`config.mk`:
```
export PLATFORM = ihp-sg13g2
export DESIGN_NAME = id_ex_stage
export DESIGN_NICKNAME = d
export VERILOG_FILES = /design/src/rtl/id_ex_stage.sv
export SDC_FILE = /design/constraint.sdc
export NUM_CORES = 1
export LEC_CHECK = 0
export BUFFER_PORTS_ARGS = -buffer_cell sg13g2_buf_2
export CORE_MARGIN = 24
export CORE_UTILIZATION = 50
export CTS_BUF_LIST = sg13g2_buf_2 sg13g2_buf_4 sg13g2_buf_8
export DETAILED_ROUTE_END_ITERATION = 7
export PLACE_DENSITY_LB_ADDON = 0.05
export SLEW_MARGIN = 20
export SYNTH_ARGS = -nofsm -noshare
export SYNTH_HDL_FRONTEND = slang
export SYNTH_SLANG_ARGS = --single-unit
```
`constraint.sdc`:
```
create_clock -name clk -period 3.6 [get_ports clk]
set_clock_uncertainty 0.05 [all_clocks]
set_input_delay 0.72 -clock clk [delete_from_list [all_inputs] [get_ports clk]]
set_output_delay 0.72 -clock clk [all_outputs]
set_load 0.005 [all_outputs]
```
`src/rtl/id_ex_stage.sv`:
```
// ID/EX pipeline register with register-source forwarding from EX/MEM and MEM/WB,
// ALU operand selection and load-use hazard detection.
module id_ex_stage #(
  parameter int DWIDTH     = 32,
  parameter int ALU_FN_LEN = 4,
  parameter int RADDR      = 5
) (
  input  logic                  clk,
  input  logic                  reset,
  input  logic                  stall,
  input  logic                  flush,
  input  logic                  id_valid,
  input  logic [DWIDTH-1:0]     id_pc,
  input  logic [DWIDTH-1:0]     id_rs1_data,
  input  logic [DWIDTH-1:0]     id_rs2_data,
  input  logic [DWIDTH-1:0]     id_imm,
  input  logic [RADDR-1:0]      id_rs1_addr,
  input  logic [RADDR-1:0]      id_rs2_addr,
  input  logic [RADDR-1:0]      id_rd_addr,
  input  logic [ALU_FN_LEN-1:0] id_alu_fn,
  input  logic                  id_op1_sel,
  input  logic                  id_op2_sel,
  input  logic                  id_wb_en,
  input  logic                  id_is_load,
  input  logic                  exmem_wb_en,
  input  logic                  exmem_is_load,
  input  logic [RADDR-1:0]      exmem_rd_addr,
  input  logic [DWIDTH-1:0]     exmem_data,
  input  logic                  memwb_wb_en,
  input  logic [RADDR-1:0]      memwb_rd_addr,
  input  logic [DWIDTH-1:0]     memwb_data,
  output logic                  ex_valid,
  output logic [DWIDTH-1:0]     ex_oper1,
  output logic [DWIDTH-1:0]     ex_oper2,
  output logic [ALU_FN_LEN-1:0] ex_alu_fn,
  output logic [DWIDTH-1:0]     ex_store_data,
  output logic [RADDR-1:0]      ex_rd_addr,
  output logic                  ex_wb_en,
  output logic                  ex_is_load,
  output logic                  load_use_hazard
);

  logic                  r_valid;
  logic [DWIDTH-1:0]     r_pc;
  logic [DWIDTH-1:0]     r_rs1_data;
  logic [DWIDTH-1:0]     r_rs2_data;
  logic [DWIDTH-1:0]     r_imm;
  logic [RADDR-1:0]      r_rs1_addr;
  logic [RADDR-1:0]      r_rs2_addr;
  logic [RADDR-1:0]      r_rd_addr;
  logic [ALU_FN_LEN-1:0] r_alu_fn;
  logic                  r_op1_sel;
  logic                  r_op2_sel;
  logic                  r_wb_en;
  logic                  r_is_load;

  logic [DWIDTH-1:0]     w_fwd_rs1;
  logic [DWIDTH-1:0]     w_fwd_rs2;
  logic                  w_exmem_hit_rs1;
  logic                  w_exmem_hit_rs2;
  logic                  w_memwb_hit_rs1;
  logic                  w_memwb_hit_rs2;
  logic                  w_load_in_mem;

  // Pipeline register: reset > flush > stall (with operand refresh) > load
  always_ff @(posedge clk) begin
    if (reset) begin
      r_valid    <= 1'b0;
      r_pc       <= '0;
      r_rs1_data <= '0;
      r_rs2_data <= '0;
      r_imm      <= '0;
      r_rs1_addr <= '0;
      r_rs2_addr <= '0;
      r_rd_addr  <= '0;
      r_alu_fn   <= '0;
      r_op1_sel  <= 1'b0;
      r_op2_sel  <= 1'b0;
      r_wb_en    <= 1'b0;
      r_is_load  <= 1'b0;
    end else if (flush) begin
      r_valid    <= 1'b0;
      r_wb_en    <= 1'b0;
      r_is_load  <= 1'b0;
    end else if (stall) begin
      // A producer may retire while we wait; keep its value rather than the stale read.
      r_rs1_data <= w_fwd_rs1;
      r_rs2_data <= w_fwd_rs2;
    end else begin
      r_valid    <= id_valid;
      r_pc       <= id_pc;
      r_rs1_data <= id_rs1_data;
      r_rs2_data <= id_rs2_data;
      r_imm      <= id_imm;
      r_rs1_addr <= id_rs1_addr;
      r_rs2_addr <= id_rs2_addr;
      r_rd_addr  <= id_rd_addr;
      r_alu_fn   <= id_alu_fn;
      r_op1_sel  <= id_op1_sel;
      r_op2_sel  <= id_op2_sel;
      r_wb_en    <= id_wb_en;
      r_is_load  <= id_is_load;
    end
  end

  // Forwarding match detection; a load in MEM has no data yet, and x0 is never forwarded
  always_comb begin
    w_exmem_hit_rs1 = exmem_wb_en && !exmem_is_load &&
                      (exmem_rd_addr == r_rs1_addr) && (r_rs1_addr != '0);
    w_exmem_hit_rs2 = exmem_wb_en && !exmem_is_load &&
                      (exmem_rd_addr == r_rs2_addr) && (r_rs2_addr != '0);
    w_memwb_hit_rs1 = memwb_wb_en && (memwb_rd_addr == r_rs1_addr) && (r_rs1_addr != '0);
    w_memwb_hit_rs2 = memwb_wb_en && (memwb_rd_addr == r_rs2_addr) && (r_rs2_addr != '0);
    w_load_in_mem   = exmem_is_load && exmem_wb_en && (exmem_rd_addr != '0);
  end

  // Forwarded source values, youngest producer first
  always_comb begin
    w_fwd_rs1 = r_rs1_data;
    w_fwd_rs2 = r_rs2_data;
    if (w_exmem_hit_rs1) begin
      w_fwd_rs1 = exmem_data;
    end else if (w_memwb_hit_rs1) begin
      w_fwd_rs1 = memwb_data;
    end else begin
      w_fwd_rs1 = r_rs1_data;
    end
    if (w_exmem_hit_rs2) begin
      w_fwd_rs2 = exmem_data;
    end else if (w_memwb_hit_rs2) begin
      w_fwd_rs2 = memwb_data;
    end else begin
      w_fwd_rs2 = r_rs2_data;
    end
  end

  // Operand selection and EX-slot outputs
  always_comb begin
    ex_valid        = r_valid;
    ex_oper1        = r_op1_sel ? r_pc  : w_fwd_rs1;
    ex_oper2        = r_op2_sel ? r_imm : w_fwd_rs2;
    ex_store_data   = w_fwd_rs2;
    ex_alu_fn       = r_alu_fn;
    ex_rd_addr      = r_rd_addr;
    ex_wb_en        = r_valid & r_wb_en;
    ex_is_load      = r_valid & r_is_load;
    // rs2 always counts as used since stores need it as data
    load_use_hazard = r_valid && w_load_in_mem &&
                      (((exmem_rd_addr == r_rs1_addr) && !r_op1_sel) ||
                       (exmem_rd_addr == r_rs2_addr));
  end

endmodule

```
**After elaboration in Yosys (flattened, before gate mapping)**

Index checks and enable logic that the tools add are counted.

- Register bits: 152
- Logic and storage cells: 51
- Output and inout port bits: 109
- Input bits: 233

- Bitwise gates (word level): 4
- Reductions and logical operators: 22
- Equality and inequality tests: 4
- Multiplexer cells: 8

Operators with widths:

| cell | number |
|---|---|
| $mux 32 | 8 |
| $eq 5x5->1 | 4 |
| $reduce_bool 5->1 | 3 |
| $logic_and 1x1->1 | 14 |
| $and 1x1->1 | 2 |
| $logic_not 1->1 | 2 |
| $not 1->1 | 2 |
| $reduce_and 2->1 | 1 |
| $reduce_or 2->1 | 1 |
| $logic_or 1x1->1 | 1 |

**Depth between registers and ports, before layout**

Gate-level depths: netlist (run 1).

- Depth after elaboration: 6
- Depth in mapped cells: 9

**Least setup slack after synthesis (run 1)**

Ideal clock, no wire load.

- Path kind: input to output
- From: input memwb_rd_addr[2]
- To: output ex_oper2[10]
- Stages: 7
- Slack: 1254 ps
- Buffers on the path: 2
- Data arrival time: 1576 ps
- Path through: xor2_1 > nor4_2 > nand4_1 > buf_4 > buf_16 > mux2_1 > a221oi_1

- Longest elaborated chain between the ends: 6

RTL lines:

| element | line | RTL |
|---|---|---|
| from (decl) | 30 | `input logic [RADDR-1:0] memwb_rd_addr,` |
| $eq 5x5->1 | 113 | `w_memwb_hit_rs2 = memwb_wb_en && (memwb_rd_addr == r_rs2_addr) && (r_rs2_addr != '0);` |
| $logic_and 1x1->1 (2 in a row) | 113 |  |
| $mux 32 | 130 | `end else if (w_memwb_hit_rs2) begin` |
| $mux 32 | 128 | `if (w_exmem_hit_rs2) begin` |
| $mux 32 | 141 | `ex_oper2 = r_op2_sel ? r_imm : w_fwd_rs2;` |
| to (decl) | 34 | `output logic [DWIDTH-1:0] ex_oper2,` |

No other way between the ends.

**Final worst setup path (run 1)**

- From: input memwb_rd_addr[2]
- To: output ex_oper2[14]

Same word-level chain as after synthesis.

==> results of run 1 <==
-- final cells by class --
type	instances	area [µm²]	share of cell area, %
Timing Repair Buffer	492	4200	18.1
Sequential cell	152	7450	32.1
Inverter	162	882	3.80
Clock buffer	49	1160	4.98
Tie cell	152	1100	4.75
Clock inverter	8	43.5	0.188
Multi-Input combinational cell	831	8380	36.1
-- how the worst min path moves through the flow --
| stage | from | end | slack, ps | cells after the start |
|---|---|---|---|---|
| after CTS | r_pc[1] | r_pc[1] | 250 | 2 |
| final | r_pc[1] | r_pc[1] | 240 | 2 |
| after global placement | r_pc[27] | r_pc[27] | 230 | 2 |
| after floorplan | r_pc[0] | r_pc[0] | 230 | 2 |
| after detailed placement | r_pc[1] | r_pc[1] | 240 | 2 |
| after global routing | ex_alu_fn[2] | ex_alu_fn[2] | 260 | 2 |
-- synth_stat cells --
| cell type | number | area [µm²] |
|---|---|---|
| a21oi_1 | 218 | 1980 |
| a221oi_1 | 96 | 1390 |
| and2_1 | 2 | 18.1 |
| and3_1 | 1 | 12.7 |
| and4_1 | 1 | 14.5 |
| buf_1 | 70 | 508 |
| buf_16 | 3 | 136 |
| buf_2 | 31 | 281 |
| buf_4 | 4 | 58.1 |
| buf_8 | 3 | 70.8 |
| dfrbpq_1 | 152 | 7450 |
| inv_1 | 162 | 882 |
| mux2_1 | 64 | 1160 |
| nand2_1 | 172 | 1250 |
| nand2b_1 | 36 | 327 |
| nand3_1 | 1 | 9.07 |
| nand4_1 | 6 | 65.3 |
| nor2_1 | 67 | 486 |
| nor2_2 | 4 | 43.5 |
| nor2b_1 | 4 | 36.3 |
| nor3_1 | 35 | 318 |
| nor3_2 | 1 | 16.3 |
| nor4_1 | 4 | 43.5 |
| nor4_2 | 2 | 43.5 |
| o21ai_1 | 96 | 871 |
| or2_1 | 1 | 9.07 |
| tiehi | 1 | 7.26 |
| xnor2_1 | 3 | 43.5 |
| xor2_1 | 17 | 247 |
-- cells by family after synthesis --
family | count (synthesis) | share of synthesized area, %
AO/OA/AOI/OAI | 410 | 23.9
multiplexers | 64 | 6.53
other | 1 | 0.0408
AND/OR/NAND/NOR | 337 | 15.1
flip-flops | 152 | 41.9
XOR/XNOR | 20 | 1.63
buffers and inverters | 273 | 10.9
-- layer usage --
layer,track usage (%),vias to the layer above,wire (µm)
Metal5,0,-,102
Metal4,0.943,16,3540
Metal3,20.7,454,25100
Metal2,31.0,5046,26800
Metal1,-,5436,-
-- power by group through the flow --
stage | clock (W) | sequential [W] | combinational (W)
final | 0.00156 | 0.00242 | 0.000587
after global routing | 0.00164 | 0.00243 | 0.000649
after CTS | 0.00157 | 0.00242 | 0.000581
after detailed placement | 0 | 0.00244 | 0.000578
after global placement | 0 | 0.00244 | 0.000571
after floorplan | 0 | 0.00243 | 0.000289
-- through the flow --
step	hold WS (ps)	std cells	instance area [µm²]
final	244	1846	23200
after global routing	260	1846	23200
after floorplan	225	1408	18900
after global placement	234	1789	22000
after detailed placement	239	1789	22000
after CTS	246	1846	23200
-- worst max-delay path, cell delays in order --
cell and delay [ps]:
buf_2 70, xor2_1 100, nor4_2 160, nand4_1 260
buf_1 190, buf_1 250, mux2_1 210, a221oi_1 230
buf_2 150
-- flip-flops by register name, summed over array words and instances, names as in the netlist --
name / count
ex_rd_addr: 5
r_wb_en: 1
r_op2_sel: 1
r_is_load: 1
r_op1_sel: 1
r_pc: 32
r_rs2_data: 32
ex_alu_fn: 4
r_imm: 32
r_rs1_addr: 5
ex_valid: 1
r_rs2_addr: 5
r_rs1_data: 32
==> summary.md, run 1 <==
| Metric | Value |
|---|---|
| Status | `finished with violations` |
| Failing checks | `fanout limit` |
| Critical path launch point type | `primary input` |
| Maximum clock path buffer count | `3` |
| Share of cells above drive strength 1 | `21.8%` |
| Switching part of the total | `20.0%` |
| Reg2reg path depth | `7` |
| Sw power | `0.000912 W` |
| Sequential Power Share | `53.1%` |
| Sequential-to-total area share from yosys stat | `41.9%` |
| Core area | `34,900 µm²` |
| Tap cells | `0` |
| R2R setup slack | `1720 ps` |
| Overall power | `0.00457 W` |
| CTS root buffer | `buf_8` |
| Syn_area_per_cell | `14.1 µm²` |
| Post-CTS resize count | `0` |
| Routed vias/inst | `5.93` |
| Num Clock Sinks | `152` |
| Cells after Synth | `1,257` |
| I/O pin total | `342` |
| Filler instances | `1,908` |
| Port Buf Inserts | `341` |
| DR vias | `11.0k` |
| Iteration-0 DRC Markers | `847` |
| CTS tree | `built` |
| Maximum vdd drop | `0.0114 V` |
| Ys Warns | `1` |
| Full die area | `56,000 µm²` |
| Hold_buf cts | `0` |
| Reg clk slew, reported paths | `30 ps` |
| Place WS | `469 ps` |
| Area delta synth->final | `30.6%` |
| Worst Setup End Kind | `output port` |
| Wire length per cell | `30.1 µm` |
| RR Startpoint | `r_rs1_addr[2]` |
| Post CTS Setup Buffer Count | `0` |
| Vias in the first global route | `11.1k` |
| Initial antenna violation count | `0` |
| H-Tree Depth | `5` |
| Minimum clock period after layout | `3110 ps` |
| Total track usage | `12.9%` |
| Largest net degree at the start of global routing | `17` |
| Power Dens Cells | `197 nW/µm²` |
| Final period utilization | `86.5%` |
| Leak pwr | `841 nW` |
| DRC | `0` |
| Detail Route Antenna Nets | `0` |
| Worst EP arrival | `2340 ps` |
| Final core utilization | `66.6%` |
| Critical path data required time | `2830 ps` |
| Yosys reg bits | `152` |
| # nets final | `2,073` |
| Comb power frac | `12.9%` |
| Yosys cell types | `29` |
| Antenna Cells | `0` |
| Max-fanout violation count | `1` |
| Hold Crit Class | `reg2reg` |
| Skew-Pair Late Insertion Delay | `310 ps` |
| # Max-Cap Violations | `0` |
| Critical Path End | `ex_oper2[14]` |
| Gpl congestion | `0.582` |
| Commonest cells after routing, fill and taps aside | `347 x buf_2, 218 x a21oi_1, 172 x nand2_1, 170 x inv_1` |
| Crit-path max FO | `8` |
| Max-slew violation count | `0` |
| Worst setup path start | `memwb_rd_addr[2]` |
| Setup violations, final | `0` |
| Die X | `237 µm` |
| End of the worst register-to-register path | `r_rs1_data[17]` |
| Die Height | `237 µm` |
| Initial Util | `51.0%` |
| Pint | `0.00366 W` |
| Worst relative slew slack | `74.2%` |
| Final WL | `55,600 µm` |
| TritonCTS Buffers | `49` |
| Worst setup margin | `486 ps` |
| Worst slew pin tran | `646 ps` |
| Mapped Area | `17,800 µm²` |
| RSZ-0062 raised after global routing | `false` |
| Final TNS setup | `0 ps` |
| Crit path kind | `in2out` |
| Cell Rows | `49` |
| TritonRoute pass-1 iters | `5` |
| Final hold vios | `0` |
| Global route overflow | `0` |
| First-pass GRT wire length | `80,900 µm` |
| Detailed placement HPWL | `46,300 µm` |
| Clock power share | `34.1%` |
| Max Freq | `321 MHz` |
| Commonest non-fill, non-tap cell in the layout | `buf_2` |
Note: power is estimated with default switching activity, not from simulation.
==> run 2, diff against run 1 <==
BUFFER_PORTS_ARGS = -buffer_cell sg13g2_buf_4   (was -buffer_cell sg13g2_buf_2)
CORE_MARGIN = default   (was 24)
==> summary.md, run 2 (synthesis results as in run 1) <==
| Metric | Value |
|---|---|
| Status | `finished with violations` |
| Failing checks | `fanout limit` |
| Commonest cells after routing, fill and taps aside | `341 x buf_4, 218 x a21oi_1, 172 x nand2_1, 170 x inv_1` |
| # nets final | `2,072` |
| Core area | `34,900 µm²` |
| Initial Util | `51.0%` |
| Critical path buffers and inverters | `4` |
| Total track usage | `14.3%` |
| Final hold vios | `0` |
| Port Buf Inserts | `341` |
| Die Height | `224 µm` |
| Crit path kind | `in2out` |
| Final period utilization | `87.5%` |
| Worst setup margin | `450 ps` |
| Critical path launch point type | `primary input` |
| Detailed placement HPWL | `45,600 µm` |
| Max Freq | `317 MHz` |
| Worst slew pin tran | `476 ps` |
| Worst setup path start | `memwb_rd_addr[2]` |
| Max-fanout violation count | `1` |
| Post-CTS resize count | `0` |
| Hold_buf cts | `0` |
| RSZ-0062 raised after global routing | `false` |
| Cell Rows | `49` |
| TritonCTS Buffers | `49` |
| Crit-path slowest cell | `buf_1` |
| Place WS | `490 ps` |
| Filler instances | `1,741` |
| Routed vias/inst | `5.88` |
| Final WL | `54,500 µm` |
| Reg2reg path depth | `7` |
| Area delta synth->final | `41.0%` |
| End of the worst register-to-register path | `r_rs2_data[29]` |
| Initial antenna violation count | `0` |
| CTS tree | `built` |
| Largest net degree at the start of global routing | `17` |
| Setup violations, final | `0` |
| Reg clk slew, reported paths | `30 ps` |
| Wire length per cell | `29.6 µm` |
| RR Startpoint | `r_rs2_addr[2]` |
| Metal4 Use GR | `0.948%` |
| Largest stage delay on the critical path | `260 ps` |
| DR vias | `10.8k` |
| Power Dens Cells | `187 nW/µm²` |
| # Max-Cap Violations | `0` |
| CTS root buffer | `buf_8` |
| Tap cells | `0` |
| Antenna Cells | `0` |
| DRC | `0` |
| First-pass GRT wire length | `81,800 µm` |
| Worst relative slew slack | `81.0%` |
| Crit-path max FO | `8` |
| R2R setup slack | `1680 ps` |
| Gpl congestion | `0.587` |
| Critical Path End | `ex_oper2[3]` |
| Hold Crit Class | `reg2reg` |
| Worst Setup End Kind | `output port` |
| Layer with the highest usage | `Metal2` |
| Worst EP arrival | `2380 ps` |
| CP Depth | `9` |
| Placed insts | `1,788` |
| Grt Metal3 use | `22.1%` |
| CP top delay family | `buffers and inverters` |
| Num Clock Sinks | `152` |
| Crit-path cells | `buf_4 -> xor2_1 -> nor4_2 -> nand4_1 -> buf_1 -> buf_1 -> mux2_1 -> a221oi_1 -> buf_4` |
| Non-filler cells, final | `1,845` |
| H-Tree Depth | `5` |
| Skew-Pair Late Insertion Delay | `300 ps` |
| Metal2 usage | `35.5%` |
| Die X | `224 µm` |
| Maximum vdd drop | `0.00308 V` |
| Final TNS setup | `0 ps` |
| Share of cells above drive strength 1 | `21.7%` |
| Max-slew violation count | `0` |
| Post CTS Setup Buffer Count | `0` |
| I/O pin total | `342` |
| Hold slack | `243 ps` |
| Critical path data required time | `2830 ps` |
| Minimum clock period after layout | `3150 ps` |
| Global route overflow | `0` |
| Vias in the first global route | `11.1k` |
| Iteration-0 DRC Markers | `886` |
| Leak pwr | `781 nW` |
| Detail Route Antenna Nets | `0` |
| Full die area | `50,000 µm²` |
| Commonest non-fill, non-tap cell in the layout | `buf_4` |
| TritonRoute pass-1 iters | `6` |
| Maximum clock path buffer count | `3` |
[run 2: cell types whose count changed in the layout (fill, tap and decap cells not counted), sizes merged]
| cell | delta |
|---|---|
| buf | -1 |
[run 2: metal layers]
metal   share of wire, %  routed length [µm]
Metal2                49               26800
Metal3                44               24100
Metal4               6.7                3670
Metal5            0.0037                   2
[run 2: power breakdown]
| group | internal (W) | switching (W) |
|---|---|---|
| Combinational | 0.000354 | 0.000337 |
| Clock | 0.00100 | 0.000558 |
| Sequential | 0.00240 | 0.0000244 |
[run 2: final cells by class]
| class | count | area (µm²) | area share [%] |
|---|---|---|---|
| Clock inverter | 8 | 43.5 | 0.174 |
| Tie cell | 152 | 1100 | 4.40 |
| Inverter | 162 | 882 | 3.52 |
| Sequential cell | 152 | 7450 | 29.7 |
| Clock buffer | 49 | 1160 | 4.61 |
| Multi-Input combinational cell | 831 | 8380 | 33.5 |
| Timing Repair Buffer | 491 | 6050 | 24.1 |
[run 2: how the worst min path moves through the flow]
stage / startpoint / endpoint / slack, ps / cells after the start
after floorplan: r_pc[0] / r_pc[0] / 230 / 2
after global placement: r_pc[15] / r_pc[15] / 230 / 2
after detailed placement: r_pc[27] / r_pc[27] / 240 / 2
after CTS: r_pc[27] / r_pc[27] / 250 / 2
after global routing: r_pc[26] / r_pc[26] / 260 / 2
final: r_pc[19] / r_pc[19] / 240 / 2
[run 2: worst register-to-register path, stage by stage, from the launching register on]
cell and delay, ps:
dfrbpq_1 220, xor2_1 130, nor4_2 190, nand4_1 250, buf_1 260, buf_1 260, mux2_1 200, a221oi_1 190
[run 2: stage by stage]
stage               area, µm²  total power [W]  utilization, %
CTS                     25100          0.00467            71.9
global placement        23900          0.00311            68.5
detailed placement      23900          0.00313            68.5
finish                  25100          0.00468            71.9
floorplan               18900          0.00272               -
global route            25100          0.00482            71.9
==> run 3, diff against run 2 <==
RECOVER_POWER = 100   (was default)
==> summary.md, run 3 (synthesis results as in run 1) <==
| Metric | Value |
|---|---|
| Status | `finished with violations` |
| Failing checks | `fanout limit` |
| Hold slack | `241 ps` |
| Gpl congestion | `0.587` |
| Max Freq | `305 MHz` |
| Maximum vdd drop | `0.00315 V` |
| Post-CTS resize count | `0` |
| H-Tree Depth | `5` |
| Worst EP arrival | `2510 ps` |
| Power Dens Cells | `186 nW/µm²` |
| DRC | `0` |
| Final period utilization | `91.2%` |
| Max-slew violation count | `0` |
| CTS root buffer | `buf_8` |
| Final WL | `54,500 µm` |
| Crit path kind | `in2out` |
| Layer with the highest usage | `Metal2` |
| Critical path data required time | `2830 ps` |
| Commonest non-fill, non-tap cell in the layout | `buf_4` |
| First-pass GRT wire length | `81,800 µm` |
| Grt Metal3 use | `22.1%` |
| I/O pin total | `342` |
| Minimum clock period after layout | `3280 ps` |
| Crit-path max FO | `8` |
| Leak pwr | `767 nW` |
| Core area | `34,900 µm²` |
| Metal2 usage | `35.5%` |
| Setup violations, final | `0` |
| Cell Rows | `49` |
| Full die area | `50,000 µm²` |
| Final hold vios | `0` |
| Detail Route Antenna Nets | `0` |
| Die Height | `224 µm` |
| Iteration-0 DRC Markers | `801` |
| RR Startpoint | `r_rs1_addr[2]` |
| Worst Setup End Kind | `output port` |
| Place WS | `490 ps` |
| Placed insts | `1,788` |
| Largest net degree at the start of global routing | `17` |
| TritonCTS Buffers | `49` |
| Wire length per cell | `29.5 µm` |
| Area delta synth->final | `40.3%` |
| Antenna Cells | `0` |
| Skew-Pair Late Insertion Delay | `300 ps` |
| Maximum clock path buffer count | `3` |
| Worst setup path start | `memwb_rd_addr[3]` |
| Max-fanout violation count | `1` |
| TritonRoute pass-1 iters | `5` |
| Detailed placement HPWL | `45,600 µm` |
| Non-filler cells, final | `1,845` |
| Global route overflow | `0` |
| Num Clock Sinks | `152` |
| Metal4 Use GR | `0.948%` |
| Worst slew pin tran | `469 ps` |
| Final design area excluding fillers | `24,900 µm²` |
| # Max-Cap Violations | `0` |
| Reg clk slew, reported paths | `30 ps` |
| Initial antenna violation count | `0` |
| Hold_buf cts | `0` |
| Routed vias/inst | `5.92` |
| # nets final | `2,072` |
| RSZ-0062 raised after global routing | `false` |
| Hold Crit Class | `reg2reg` |
| Die X | `224 µm` |
| Initial Util | `51.0%` |
| Tap cells | `0` |
| Worst setup margin | `318 ps` |
| DP Area | `23,900 µm²` |
| Commonest cells after routing, fill and taps aside | `233 x buf_4, 218 x a21oi_1, 172 x nand2_1, 170 x inv_1, 159 x buf_1` |
| Worst relative slew slack | `81.3%` |
| Hold Startpoint | `ex_alu_fn[3]` |
| Total track usage | `14.3%` |
| Post CTS Setup Buffer Count | `0` |
| Final TNS setup | `0 ps` |
| Port Buf Inserts | `341` |
| Vias in the first global route | `11.1k` |
| Critical path launch point type | `primary input` |
| CTS tree | `built` |
| DR vias | `10.9k` |
| Share of cells above drive strength 1 | `15.6%` |
-- run 3: report_power, final --
| group | internal [W] | switching [W] | total (W) |
|---|---|---|---|
| registers | 0.00240 | 0.0000240 | 0.00242 |
| logic | 0.000330 | 0.000327 | 0.000658 |
| clock network | 0.00100 | 0.000559 | 0.00156 |
-- run 3: per-stage QoR --
step                      power, W  utilization (%)
after floorplan            0.00272                -
after global placement     0.00311             68.5
after detailed placement   0.00313             68.5
after CTS                  0.00467             71.9
after global routing       0.00479             71.6
final                      0.00464             71.6
-- run 3: cell type report --
class	instances	area (µm²)
Tie cell	152	1100
Timing Repair Buffer	491	5960
Sequential cell	152	7450
Multi-Input combinational cell	831	8350
Inverter	162	882
Clock buffer	49	1160
Clock inverter	8	43.5
Fill cell	1754	9910
-- run 3: worst paths after layout --
kind         slack (ps)        endpoint  depth (start not counted)
min reg2reg         240    ex_alu_fn[3]                          2
max                 320     ex_oper2[3]                          9
max reg2reg        1610  r_rs1_data[18]                          7
min                 240    ex_alu_fn[3]                          2
-- run 3: routing by layer --
layer / wire length [µm] / up-vias
Metal4: 3560 / 0
Metal2: 26900 / 5028
Metal1: - / 5432
Metal3: 24100 / 456
Metal5: 0 / -
-- run 3: worst max-delay path, cell delays in order --
cell and delay, ps:
buf_1 80, xor2_1 110, nor4_1 220, nand4_1 250, buf_1 260, buf_1 260
mux2_1 200, a221oi_1 160, dlygate4sd2_1 240
